File: config.mk
export PLATFORM = ihp-sg13g2
export DESIGN_NAME = gray_updown_counter_n
export DESIGN_NICKNAME = d
export VERILOG_FILES = /design/src/rtl/gray_pkg.sv /design/src/rtl/gray_step_checker.sv /design/src/rtl/gray_updown_counter_n.sv
export SDC_FILE = /design/constraint.sdc
export NUM_CORES = 1
export LEC_CHECK = 0
export BUFFER_PORTS_ARGS = -buffer_cell sg13g2_buf_4
export CELL_PAD_IN_SITES_DETAIL_PLACEMENT = 1
export CELL_PAD_IN_SITES_GLOBAL_PLACEMENT = 1
export CORE_AREA = 20 20 83 86
export CTS_BUF_LIST = sg13g2_buf_4 sg13g2_buf_8
export CTS_CLUSTER_SIZE = 8
export DETAILED_ROUTE_END_ITERATION = 16
export DIE_AREA = 0 0 103 106
export HOLD_SLACK_MARGIN = 0.03
export PLACE_DENSITY = 0.67
export SYNTH_ARGS = -nofsm -noshare
export SYNTH_HDL_FRONTEND = slang
export SYNTH_HIERARCHICAL = 1
export SYNTH_SLANG_ARGS = --single-unit
File: constraint.sdc
create_clock -name clk -period 1.1 [get_ports clk]
set_input_delay 0.11 -clock clk [delete_from_list [all_inputs] [get_ports clk]]
set_output_delay 0.11 -clock clk [all_outputs]
set_load 0.005 [all_outputs]
File: src/rtl/gray_pkg.sv
// gray_pkg: shared Gray-code helpers and constants for the up/down Gray counter family.
// Latency: n/a (functions and constants only).
// Backpressure: n/a.
package gray_pkg;

  localparam int GRAY_MAX_WIDTH = 16;

  localparam logic MODE_UP   = 1'b1;
  localparam logic MODE_DOWN = 1'b0;

  // Callers zero-extend narrower values into 16 bits and slice the result back down.
  function automatic logic [GRAY_MAX_WIDTH-1:0] bin2gray(input logic [GRAY_MAX_WIDTH-1:0] b);
    return b ^ (b >> 1);
  endfunction

  // Inverse mapping: each binary bit is the XOR of all Gray bits at or above it.
  function automatic logic [GRAY_MAX_WIDTH-1:0] gray2bin(input logic [GRAY_MAX_WIDTH-1:0] g);
    logic [GRAY_MAX_WIDTH-1:0] b;
    b[GRAY_MAX_WIDTH-1] = g[GRAY_MAX_WIDTH-1];
    for (int i = GRAY_MAX_WIDTH - 2; i >= 0; i--) begin
      b[i] = b[i+1] ^ g[i];
    end
    return b;
  endfunction

endpackage

File: src/rtl/gray_step_checker.sv
// gray_step_checker: flags any count step whose Gray value changed in more than one bit.
// Latency: err rises one clk after the offending gray value appears; sticky until reset.
// Backpressure: none; observes every cycle.
module gray_step_checker #(
  parameter int WIDTH = 4
) (
  input  logic             clk,
  input  logic             reset,
  input  logic             valid_step,
  input  logic [WIDTH-1:0] gray,
  output logic             err
);

  logic [WIDTH-1:0] prev_gray_q, prev_gray_d;
  logic             step_q, step_d;
  logic             err_q, err_d;
  logic [WIDTH-1:0] diff;
  int unsigned      ones;

  // Compare the gray captured last cycle with the current one; only count steps are judged.
  always_comb begin
    prev_gray_d = gray;
    step_d      = valid_step;
    err_d       = err_q;
    diff        = prev_gray_q ^ gray;
    ones        = 0;
    for (int i = 0; i < WIDTH; i++) begin
      ones = ones + {31'b0, diff[i]};
    end
    if (step_q && (diff != '0) && (ones != 1)) begin
      err_d = 1'b1;
    end
  end

  // History registers and the sticky error flag.
  always_ff @(posedge clk) begin
    if (reset) begin
      prev_gray_q <= '0;
      step_q      <= 1'b0;
      err_q       <= 1'b0;
    end else begin
      prev_gray_q <= prev_gray_d;
      step_q      <= step_d;
      err_q       <= err_d;
    end
  end

  assign err = err_q;

endmodule

File: src/rtl/gray_updown_counter_n.sv
// gray_updown_counter_n: WIDTH-bit up/down Gray counter with load, enable, wrap/saturate, binary shadow.
// Latency: one clk from inputs to gray/bin/wrapped; tc is combinational from bin and mode.
// Backpressure: none; en=0 holds the count. Defining GRAY_STEP_CHECK_EN adds the sticky err output.
module gray_updown_counter_n
  import gray_pkg::*;
#(
  parameter int WIDTH     = 4,
  parameter int RESET_VAL = 0
) (
  input  logic             clk,
  input  logic             reset,
  input  logic             en,
  input  logic             mode,
  input  logic             wrap_en,
  input  logic             load,
  input  logic [WIDTH-1:0] load_bin,
  output logic [WIDTH-1:0] gray,
  output logic [WIDTH-1:0] bin,
  output logic             tc,
  output logic             wrapped
`ifdef GRAY_STEP_CHECK_EN
  ,
  output logic             err
`endif
);

  localparam logic [GRAY_MAX_WIDTH-1:0] RST_BIN_FULL  = GRAY_MAX_WIDTH'(RESET_VAL);
  localparam logic [GRAY_MAX_WIDTH-1:0] RST_GRAY_FULL = bin2gray(RST_BIN_FULL);
  localparam logic [WIDTH-1:0]          RST_BIN       = RST_BIN_FULL[WIDTH-1:0];
  localparam logic [WIDTH-1:0]          RST_GRAY      = RST_GRAY_FULL[WIDTH-1:0];

  logic [WIDTH-1:0] bin_q, bin_d;
  logic [WIDTH-1:0] gray_q, gray_d;
  logic             wrapped_q, wrapped_d;

  // Terminal count: about to leave the range in the current direction.
  assign tc = (mode == MODE_UP) ? (&bin_q) : ~(|bin_q);

  // Next count: load beats enable; at the boundary either wrap (with pulse) or saturate.
  // Gray is derived from the next binary value so the Gray register needs no decode on its output.
  always_comb begin
    bin_d     = bin_q;
    wrapped_d = 1'b0;
    if (load) begin
      bin_d = load_bin;
    end else if (en) begin
      if (!tc) begin
        bin_d = (mode == MODE_UP) ? bin_q + 1'b1 : bin_q - 1'b1;
      end else if (wrap_en) begin
        bin_d     = (mode == MODE_UP) ? '0 : '1;
        wrapped_d = 1'b1;
      end
    end
    gray_d = bin_d ^ (bin_d >> 1);
  end

  // Count, Gray and wrap-pulse registers; reset takes priority over everything.
  always_ff @(posedge clk) begin
    if (reset) begin
      bin_q     <= RST_BIN;
      gray_q    <= RST_GRAY;
      wrapped_q <= 1'b0;
    end else begin
      bin_q     <= bin_d;
      gray_q    <= gray_d;
      wrapped_q <= wrapped_d;
    end
  end

  assign bin     = bin_q;
  assign gray    = gray_q;
  assign wrapped = wrapped_q;

`ifdef GRAY_STEP_CHECK_EN
  logic valid_step;

  // A count step is an enabled edge that is neither a load nor a reset.
  assign valid_step = en & ~load & ~reset;

  gray_step_checker #(
    .WIDTH (WIDTH)
  ) u_step_checker (
    .clk        (clk),
    .reset      (reset),
    .valid_step (valid_step),
    .gray       (gray_q),
    .err        (err)
  );
`endif

endmodule
# Yosys cells after proc, flatten, opt, wreduce, memory -nomap -nowiden

Cells that the tools add are included.

Reduce and logical (&&, ||, !) cells: 3
Add/sub/neg operators: 2
Mux-type cells: 8
Bitwise operators: 4

Operators by type and width:

| operator                                                           | number |
|---|---|
| 4-bit two-way mux                                                  | 6 |
| 4-bit OR reduction                                                 | 2 |
| 4-bit by 1-bit adder with 4-bit output, second input constant      | 1 |
| 4-bit AND reduction                                                | 1 |
| 4-bit by 1-bit subtractor with 4-bit output, second input constant | 1 |
| 4-bit by 3-bit XOR with 4-bit output                               | 1 |
| 1-bit inverter                                                     | 3 |
| 1-bit two-way mux                                                  | 2 |

Input port bits: 10
Bits in registers: 9
Output and inout port bits: 10

# Longest topological paths before layout

Gate-level depths: netlist of run 1.

Word-level depth: 7
Gate-level depth with buffers: 7
Depth with buffers taken out: 6

# Worst setup path after synthesis of run 1

Ideal clock, no wire load.

Path kind: register to register
Start: register bin_q[0] (netlist: bin[0])
End: register gray_q[1] (netlist: gray[1])
Period minus slack after synthesis: 1.140 ns
Setup slack: -0.040 ns
Cell stages (with the launch flop): 8
Data arrival time: 1.021 ns
Setup time: 0.119 ns
Data required time: 0.981 ns
Cells stage by stage: dfrbpq_1 buf_8 nand3_1 nor2_2 a221oi_1 a221oi_1 xor2_1 nor2_1

Longest elaborated chain between the ends: 7
Elaborated cells between the ends (all ways): 11
Classes of those cells: 2 x add/sub; 5 x mux; 2 x bitwise; 2 x reduce/logical

Ends and longest elaborated chain:

| item                                                                                                | line                        | text |
|---|---|---|
| from (decl)                                                                                         | gray_updown_counter_n.sv:32 | `logic [WIDTH-1:0] bin_q, bin_d;` |
| from (signal assigned)                                                                              | gray_updown_counter_n.sv:64 | `bin_q <= bin_d;` |
| parallel branches: the longest is 3 deep, another holds 4-bit by 1-bit subtractor with 4-bit output | --                          |  |
| 4-bit two-way mux *                                                                                 | gray_updown_counter_n.sv:47 | `if (!tc) begin` |
| 4-bit two-way mux *                                                                                 | gray_updown_counter_n.sv:46 | `end else if (en) begin` |
| 4-bit two-way mux *                                                                                 | gray_updown_counter_n.sv:44 | `if (load) begin` |
| 4-bit by 3-bit XOR with 4-bit output *                                                              | gray_updown_counter_n.sv:54 | `gray_d = bin_d ^ (bin_d >> 1);` |
| to (signal assigned)                                                                                | gray_updown_counter_n.sv:65 | `gray_q <= gray_d;` |
| to (decl)                                                                                           | gray_updown_counter_n.sv:33 | `logic [WIDTH-1:0] gray_q, gray_d;` |

Every way passes the cells marked *.
A chain may end at the register's enable or synchronous reset.

# Worst setup path after layout of run 1

Start: register bin_q[0] (netlist: bin[0])
End: register gray_q[2] (netlist: gray[2])

Same word-level chain as after synthesis.

==> results of run 1 <==
layout make-up:
type	instances	area, µm²
clock buffer	3	43.5
clock inverter	1	5.44
tie	8	58.1
fill	298	2210
sequential	8	397
multi-input combinational	53	552
inverter	10	54.4
timing repair buffer	40	450
flip-flops by register name (all words and copies together) (netlist names):
register	count
wrapped	1
gray	3
bin	4
per-layer routing:
layer / track usage, % / vias to the layer above
Metal1: - / 347
Metal2: 10.6 / 275
Metal3: 5.27 / 8
Metal4: 0 / 0
Metal5: 0 / -
kinds of logic (layout without fill, tap and decap cells):
logic type | Yosys count | in the layout | synth area share (%)
and+or+nand+nor | 34 | 34 | 29.4
AOI/OAI and AO/OA | 16 | 16 | 16.0
buffers and inverters | 15 | 54 | 13.6
DFF | 8 | 8 | 36.3
xor gates and xnor gates | 3 | 3 | 4.03
other | 1 | 8 | 0.672
power by group through the flow:
stage          combinational [mW]  clock [mW]  sequential, mW
2_1_floorplan               0.101           0           0.446
3_3_place_gp                0.186           0           0.446
3_5_place_dp                0.192           0           0.447
4_1_cts                     0.195       0.176           0.443
5_1_grt                     0.222       0.185           0.446
6_report                    0.201       0.169           0.443
worst reg2reg max path: cells and delay by family, from the launching register on:
family                    cells  stage delay [ps]
and+or+nand+nor               4              540
xor gates and xnor gates      1              110
AOI/OAI and AO/OA             1               90
DFF                           1              230
buffers and inverters         1               80
stage by stage:
step	std cells	instance area [µm²]	util, %	hold slack, ps
after CTS	122	1530	40.4	90.9
after global routing	123	1560	41.3	92.7
after global placement	117	1470	38.9	267
after detailed placement	117	1470	38.9	267
final	123	1560	41.3	93.7
after floorplan	84	1140	-	166
path summary, 6_finish.rpt:
path,end,slack [ps],cells after the start
setup / recovery,gray[2],-60,7
hold / removal,gray[0],90,2
setup reg to reg,gray[2],-60,7
hold reg to reg,wrapped,600,4
what timing repair did:
action,in CTS,in global routing
hold buffers,0,0
gates resized for setup,1,5
setup buffers,1,3
setup endpoints to repair,4,8
pin swaps,2,7
cells in the final DEF (no fill, tap or decap), types with 2 or more instances in the layout:
cell      count
buf_1        14
inv_1        11
a221oi_1      3
nor2_2        2
tiehi         8
dfrbpq_1      5
a21o_1        3
nand3_1       3
o21ai_1       5
a21oi_1       5
and4_1        2
xnor2_1       2
buf_2         7
buf_4        21
and2_1        4
dfrbpq_2      3
nor3_1        6
nor2_1        9
nor3_2        2
==> flow_metrics.tcl, run 1 <==
set metrics [dict create \
    yosys_register_bits 8 \
    violations "setup timing" \
    finalClockSkew_ps 1.91 \
    fmax_mhz 859 \
    antenna_found_initial 0 \
    numCtsBuffers 3 \
    cp_data_required_time_ps 1140 \
    synth_commonest_cells "10 x inv_1, 10 x nor2_1, 8 x dfrbpq_1, 8 x nor3_1" \
    insertion_delay_ps 160 \
    finalHoldViolCount 0 \
    crit_buf_inv 1 \
    htreeDepth 1 \
    ios 20 \
    worst_slew_pin_slew_ps 178 \
    dr.first_iter.drc_count 18 \
    synth_flop_cell "dfrbpq_1" \
    fin_ws_ps -64.1 \
    synth-seq-area-share_pct 36.3 \
    dr_wl_metal3_mm 1.09 \
    combinationalPowerShare_pct 24.7 \
    p_seq_share_pct 54.5 \
    drc 0 \
    taps 0 \
    status "finished with violations" \
    hpwl_mm 2.37 \
    finalPower_mw 0.814 \
    synth_cell_type_count 24 \
    hold_path_class "input pin to flip-flop" \
    gp_congestion 0.500 \
    cp_slowest_cell "dfrbpq_2" \
    cts.sinks 8 \
    cp_max_fo 7 \
    slew_headroom_pct 92.9 \
    cell_internal_pwr_mw 0.642 \
    dr.pass1.iters 6 \
    rsz0062_at_grt "yes" \
    fin_tns_setup_ps -155 \
    drive_above_1_share_pct 30.9 \
    area_growth_pct 44.5 \
    vias_per_cell 5.12 \
    grt_first_pass_wirelength_mm 4.44 \
    avgSynthCellArea_um2 14.0 \
    path_clk_slew_ps 40 \
    drv_fanout 0 \
    die_w_um 103 \
    period_minus_slack_ps 1160 \
    core.rowCount 16 \
    critical_path.startpoint "bin[0]" \
    power.switching_mw 0.172 \
    syn_area_um2 1080 \
    core_area_um2 3770 \
    pwr-share-clk_pct 20.8 \
    cp_slowest_stage_delay_ps 230 \
    nNetsFinal 134 \
    crit_chain "nand3_1 > nor3_1 > or4_1 > buf_1 > o21ai_1 > xnor2_1 > nor2_1" \
    antenna_left 0 \
    num_antenna_cells 0 \
    netlist.area_leader.share_pct 36.3 \
    start_util_pct 28.6 \
    rr_startpoint "bin[0]" \
    yosysWarnings 3 \
    port_buffers 19 \
    setup_viol 3 \
    wl_mm 2.88 \
    dr_total_vias 630 \
    netlist_instances 77 \
    top_layer_used "Metal4" \
    grt_pass1_vias 690 \
    leakage_nw 133 \
    pre_cts_ws_ps -20.9 \
    powerDensity_nw_per_um2 522 \
    synth_top_area_cell "dfrbpq_1" \
    synth_area_leaders "dfrbpq_1 36%, nor2_1 6.7%, nor3_1 6.7%, buf_8 6.6%, inv_1 5.0%" \
    wl_metal4_um 40 \
    drv_cap 0 \
    die-area_um2 10900 \
    clock_path_buffers 2 \
    crit_family "simple AND/OR/NAND/NOR gates" \
    p_sw_share_pct 21.1 \
    clock-root-buffer "buf_4" \
    wl_metal2_mm 1.75 \
    grt_usage_pct 3.77 \
    vdd_drop_max_v 0.00342 \
    min_period_over_period_pct 106 \
    tritoncts "done" \
    min_from "reset" \
    critPathArrivalTime_ps 1210 \
    grt_max_degree 8 \
    fp.dieH_um 106 \
    crit_type "flip-flop to flip-flop" \
    startpoint_type "flip-flop" \
    grt_overflow_total 0 \
    critPathCaptureType "flip-flop" \
    final_max_slew_viol_count 0 \
    avgRoutedWirePerCell_um 23.4 \
]
Power figures use the tool's default switching activity.
==> run 2, diff against run 1 <==
--- a/config.mk
+++ b/config.mk
@@ -14,7 +14,7 @@
 export DETAILED_ROUTE_END_ITERATION = 16
 export DIE_AREA = 0 0 103 106
 export HOLD_SLACK_MARGIN = 0.03
-export PLACE_DENSITY = 0.67
+export PLACE_DENSITY = 0.64
 export SYNTH_ARGS = -nofsm -noshare
 export SYNTH_HDL_FRONTEND = slang
 export SYNTH_HIERARCHICAL = 1
==> constraint.sdc (replaced) <==
create_clock -name clk -period 1.3 [get_ports clk]
set_input_delay 0.13 -clock clk [delete_from_list [all_inputs] [get_ports clk]]
set_output_delay 0.13 -clock clk [all_outputs]
set_load 0.005 [all_outputs]
==> run 2 against run 1 <==
The run now ends clean. Largest power group unchanged. Clock-buffer cell count stayed put. Worst hold slack better by 20 ps. Highest routed layer unchanged. Largest cell class unchanged. Critical path depth unchanged.
==> flow_metrics.tcl, run 2 (same netlist as run 1, synthesis figures left out) <==
set metrics [dict create \
    cell_internal_pwr_mw 0.528 \
    fillCellCount 293 \
    drive_above_1_share_pct 24.6 \
    hpwl_mm 2.16 \
    status "finished clean" \
    clock_path_buffers 2 \
    pwr-share-clk_pct 21.3 \
    cp.depth 7 \
    final_cell_mix "22 x buf_4, 11 x buf_1, 10 x nor2_1, 10 x inv_1" \
    holdWs_ps 114 \
    dr.first_iter.drc_count 32 \
    gp_congestion 0.482 \
    core_area_um2 3770 \
    critPathArrivalTime_ps 1280 \
    wl_mm 2.59 \
    cp_slowest_stage_delay_ps 250 \
    finalPower_mw 0.667 \
    startpoint_type "flip-flop" \
    fp.dieH_um 106 \
    final-instance-count-excl-fill 114 \
    die_w_um 103 \
    nNetsFinal 126 \
    ios 20 \
    ctsHoldBuffers 0 \
    layout.area.seq_um2 392 \
    hold_depth 2 \
    combinationalPowerShare_pct 22.8 \
    cp_slowest_cell "dfrbpq_1" \
    cp_max_fo 8 \
    core.rowCount 16 \
    grt_max_degree 9 \
    multi_input_area_um2 541 \
    leakage_nw 139 \
    die-area_um2 10900 \
    path_clk_slew_ps 40 \
    vias_per_cell 5.44 \
    port_buffers 19 \
    start_util_pct 28.6 \
    clock-root-buffer "buf_4" \
    final_common_cell "buf_4" \
    setup_viol 0 \
    dr_wl_metal3_mm 1.15 \
    drv_cap 0 \
    area_growth_pct 35.5 \
    period_minus_slack_ps 1230 \
    numPlacedInstances 107 \
    taps 0 \
    dr_total_vias 620 \
    r2r_cells 7 \
    antenna_left 0 \
    cts.sinks 8 \
    p_sw_share_pct 20.8 \
    avgRoutedWirePerCell_um 22.7 \
    crit_type "flip-flop to flip-flop" \
    wl_metal4_um 15 \
    final_max_slew_viol_count 0 \
    grt_first_pass_wirelength_mm 4.11 \
    crit_chain "nand3_1 > nor2_2 > a221oi_1 > a221oi_1 > buf_2 > xnor2_1 > nor2_1" \
    tritoncts "done" \
    fmax_mhz 812 \
    num_antenna_cells 0 \
    wl_metal2_mm 1.42 \
    critPathCaptureType "flip-flop" \
    drc 0 \
    grt_usage_pct 3.52 \
    pre_cts_ws_ps 32.8 \
    vdd_drop_max_v 0.00186 \
    fin_ws_ps 68.6 \
    grt_overflow_total 0 \
    dr.pass1.iters 4 \
    htreeDepth 1 \
    numCtsBuffers 3 \
    fin_tns_setup_ps 0 \
    p_seq_share_pct 55.9 \
    powerDensity_nw_per_um2 456 \
    hold_path_class "input pin to flip-flop" \
    power.switching_mw 0.139 \
    min_period_over_period_pct 94.7 \
    crit_buf_inv 1 \
    slew_headroom_pct 91.8 \
    drv_fanout 0 \
    insertion_delay_ps 160 \
    grt_pass1_vias 662 \
    largest_register_ff_count 4 \
    cp_data_required_time_ps 1350 \
    crit_family "simple AND/OR/NAND/NOR gates" \
    finalClockSkew_ps 0.773 \
    antenna_found_initial 0 \
    cpMostUsedCell "a221oi_1" \
    worst_slew_pin_slew_ps 206 \
    finalHoldViolCount 0 \
]
-- run 2: worst register-to-register path: cells and delay by family, from the launching register on --
kind,cells,stage delay (ps)
buf+inv,1,130
compound gates,2,270
simple gates,3,370
xor+xnor,1,90
flops,1,250
-- run 2: power by group through the flow --
stage	Sequential, mW	Combinational [mW]	Clock, mW
floorplan	0.374	0.0848	0
global placement	0.375	0.149	0
detailed placement	0.376	0.148	0
CTS	0.373	0.149	0.150
global route	0.375	0.171	0.162
finish	0.373	0.152	0.142
-- run 2: area by class of cell --
class,instances,share of cell area (%)
multi-input cells,53,37.0
repair buffers,32,25.6
tie cells,8,3.97
inverters,10,3.72
flip-flops and latches,8,26.8
clock buffers,3,2.98
-- run 2: path summary, 6_finish.rpt --
check          from  endpoint  slack [ps]
min reg2reg  bin[3]    bin[3]         580
max          bin[1]   gray[0]          70
min           reset    bin[3]         110
max reg2reg  bin[1]   gray[0]          70
-- run 2: metrics by stage --
stage	instance area [µm²]	util [%]
CTS	1420	37.7
global placement	1380	36.5
floorplan	1130	-
detailed placement	1380	36.5
finish	1460	38.8
global route	1460	38.8
-- run 2: routing by layer --
metal	track usage, %	part of all wire [%]	vias to the layer above
Metal1	-	-	331
Metal5	0	0	-
Metal2	9.24	55	285
Metal3	5.40	45	4
Metal4	0	0.58	0
-- run 2: repair_timing --
item / in CTS / in global routing
setup buffers: 0 / 4
setup endpoints to repair: 0 / 5
gates resized for setup: 0 / 1
==> run 3, diff against run 2 <==
--- a/config.mk
+++ b/config.mk
@@ -14,7 +14,7 @@
 export DETAILED_ROUTE_END_ITERATION = 16
 export DIE_AREA = 0 0 103 106
 export HOLD_SLACK_MARGIN = 0.03
-export PLACE_DENSITY = 0.64
+export PLACE_DENSITY = 0.65
 export SYNTH_ARGS = -nofsm -noshare
 export SYNTH_HDL_FRONTEND = slang
 export SYNTH_HIERARCHICAL = 1
==> run 3 against run 2 <==
Clock skew about the same. Non-clock buffer count decreased by 2. Sequential cell count unchanged. Sequential share of layout area increased by 0.46 points. Total power decreased by 0.99%. Fmax increased by 6.0%. Combinational power about the same. Worst setup slack improved by 69 ps. Largest cell class unchanged.
==> flow_metrics.tcl, run 3 (same netlist as run 1, synthesis figures left out) <==
set metrics [dict create \
    grt_overflow_total 0 \
    powerDensity_nw_per_um2 457 \
    final_common_cell "buf_4" \
    numPlacedInstances 106 \
    grt_max_degree 9 \
    insertion_delay_ps 160 \
    grt_pass1_vias 634 \
    hpwl_mm 2.07 \
    postLayoutCoreUtil_pct 38.3 \
    vdd_drop_max_v 0.00206 \
    cp_max_fo 7 \
    die_w_um 103 \
    ios 20 \
    grt_usage_pct 3.34 \
    cts.sinks 8 \
    avgRoutedWirePerCell_um 21.4 \
    htreeDepth 1 \
    tritoncts "done" \
    largest_register_ff_count 4 \
    path_clk_slew_ps 40 \
    setup_viol 0 \
    final-instance-count-excl-fill 112 \
    finalClockSkew_ps 0.763 \
    nNetsFinal 124 \
    wl_mm 2.40 \
    dr_wl_metal3_um 935 \
    cp_data_required_time_ps 1340 \
    antenna_found_initial 0 \
    dr_total_vias 556 \
    period_minus_slack_ps 1160 \
    core_area_um2 3770 \
    grt_first_pass_wirelength_mm 3.92 \
    ctsHoldBuffers 0 \
    rsz0062_at_grt "no" \
    drv_cap 0 \
    hold_path_class "input pin to flip-flop" \
    critPathCaptureType "flip-flop" \
    slew_headroom_pct 92.5 \
    cp_slowest_stage_delay_ps 220 \
    core.rowCount 16 \
    cpMostUsedCell "a221oi_1" \
    clock_path_buffers 2 \
    critPathArrivalTime_ps 1200 \
    crit_buf_inv 2 \
    leakage_nw 139 \
    finalHoldViolCount 0 \
    fin_tns_setup_ps 0 \
    final_cell_mix "22 x buf_4, 10 x nor2_1, 10 x inv_1" \
    crit_chain "buf_1 > and2_1 > o21ai_1 > a221oi_1 > a221oi_1 > buf_2 > xor2_1 > nor2_1" \
    min_period_over_period_pct 89.4 \
    top_layer_used "Metal4" \
    num_antenna_cells 0 \
    dr.first_iter.drc_count 37 \
    final_max_slew_viol_count 0 \
    drc 0 \
    startpoint_type "flip-flop" \
    die-area_um2 10900 \
    gp_congestion 0.493 \
    area_growth_pct 33.8 \
    fp.dieH_um 106 \
    antenna_left 0 \
    status "finished clean" \
    wl_metal4_um 12 \
    wl_metal2_mm 1.45 \
    crit_type "flip-flop to flip-flop" \
    vias_per_cell 4.96 \
    drive_above_1_share_pct 25.9 \
    dr.pass1.iters 4 \
    worst_slew_pin_slew_ps 189 \
    start_util_pct 28.6 \
    fmax_mhz 861 \
    crit_family "compound AO/OA/AOI/OAI gates" \
    cp_slowest_cell "dfrbpq_2" \
    port_buffers 19 \
    taps 0 \
    drv_fanout 0 \
    numCtsBuffers 3 \
    clock-root-buffer "buf_4" \
]
-- run 3: cell count changes in the layout (fill, tap and decap cells not counted), sizes merged --
cell,delta
buf,-2
-- run 3: path summary, 6_finish.rpt --
path / slack (ps) / depth (start not counted) / startpoint / end
max: 140 / 8 / bin[0] / gray[1]
min reg2reg: 540 / 3 / bin[0] / wrapped
max reg2reg: 140 / 8 / bin[0] / gray[1]
min: 120 / 2 / reset / bin[2]
-- run 3: per-layer routing --
layer / global-route usage (%) / up-vias
Metal5: 0 / -
Metal4: 0 / 0
Metal3: 4.81 / 3
Metal2: 9.24 / 223
Metal1: - / 330
-- run 3: worst reg2reg max path, delay by kind of cell (launching register included) --
kind / cells / stage delay [ps]
XOR/XNOR: 1 / 100
buffers and inverters: 2 / 230
flip-flops: 1 / 220
AND/OR/NAND/NOR: 2 / 170
AO/OA/AOI/OAI: 3 / 320
-- run 3: per-stage QoR --
stage          setup slack, ps  hold WS, ps  power, mW  cell area (µm²)
4_1_cts                   30.2          115      0.665             1420
3_3_place_gp              59.8          288      0.521             1370
3_5_place_dp              41.8          288      0.522             1370
2_1_floorplan              160          186      0.459             1130
6_report                   138          115      0.660             1440
5_1_grt                   10.5          115      0.698             1440
-- run 3: timing repair --
action                     4_1_cts  5_1_grt
setup endpoints to repair        0        4
resized for setup                0        1
setup buffers                    0        3
-- run 3: power breakdown --
part           internal (mW)  total [mW]  switching (mW)
Sequential             0.361       0.373          0.0116
Combinational         0.0827       0.150          0.0669
Clock                 0.0843       0.138          0.0535
Total                  0.528       0.660           0.132
-- run 3: area by class of cell --
| class | instances | area [µm²] |
|---|---|---|
| tie cells | 8 | 58.1 |
| fillers | 306 | 2330 |
| flip-flops and latches | 8 | 394 |
| inverters | 10 | 54.4 |
| multi-input cells | 53 | 533 |
| clock buffers | 3 | 43.5 |
| repair buffers | 30 | 361 |
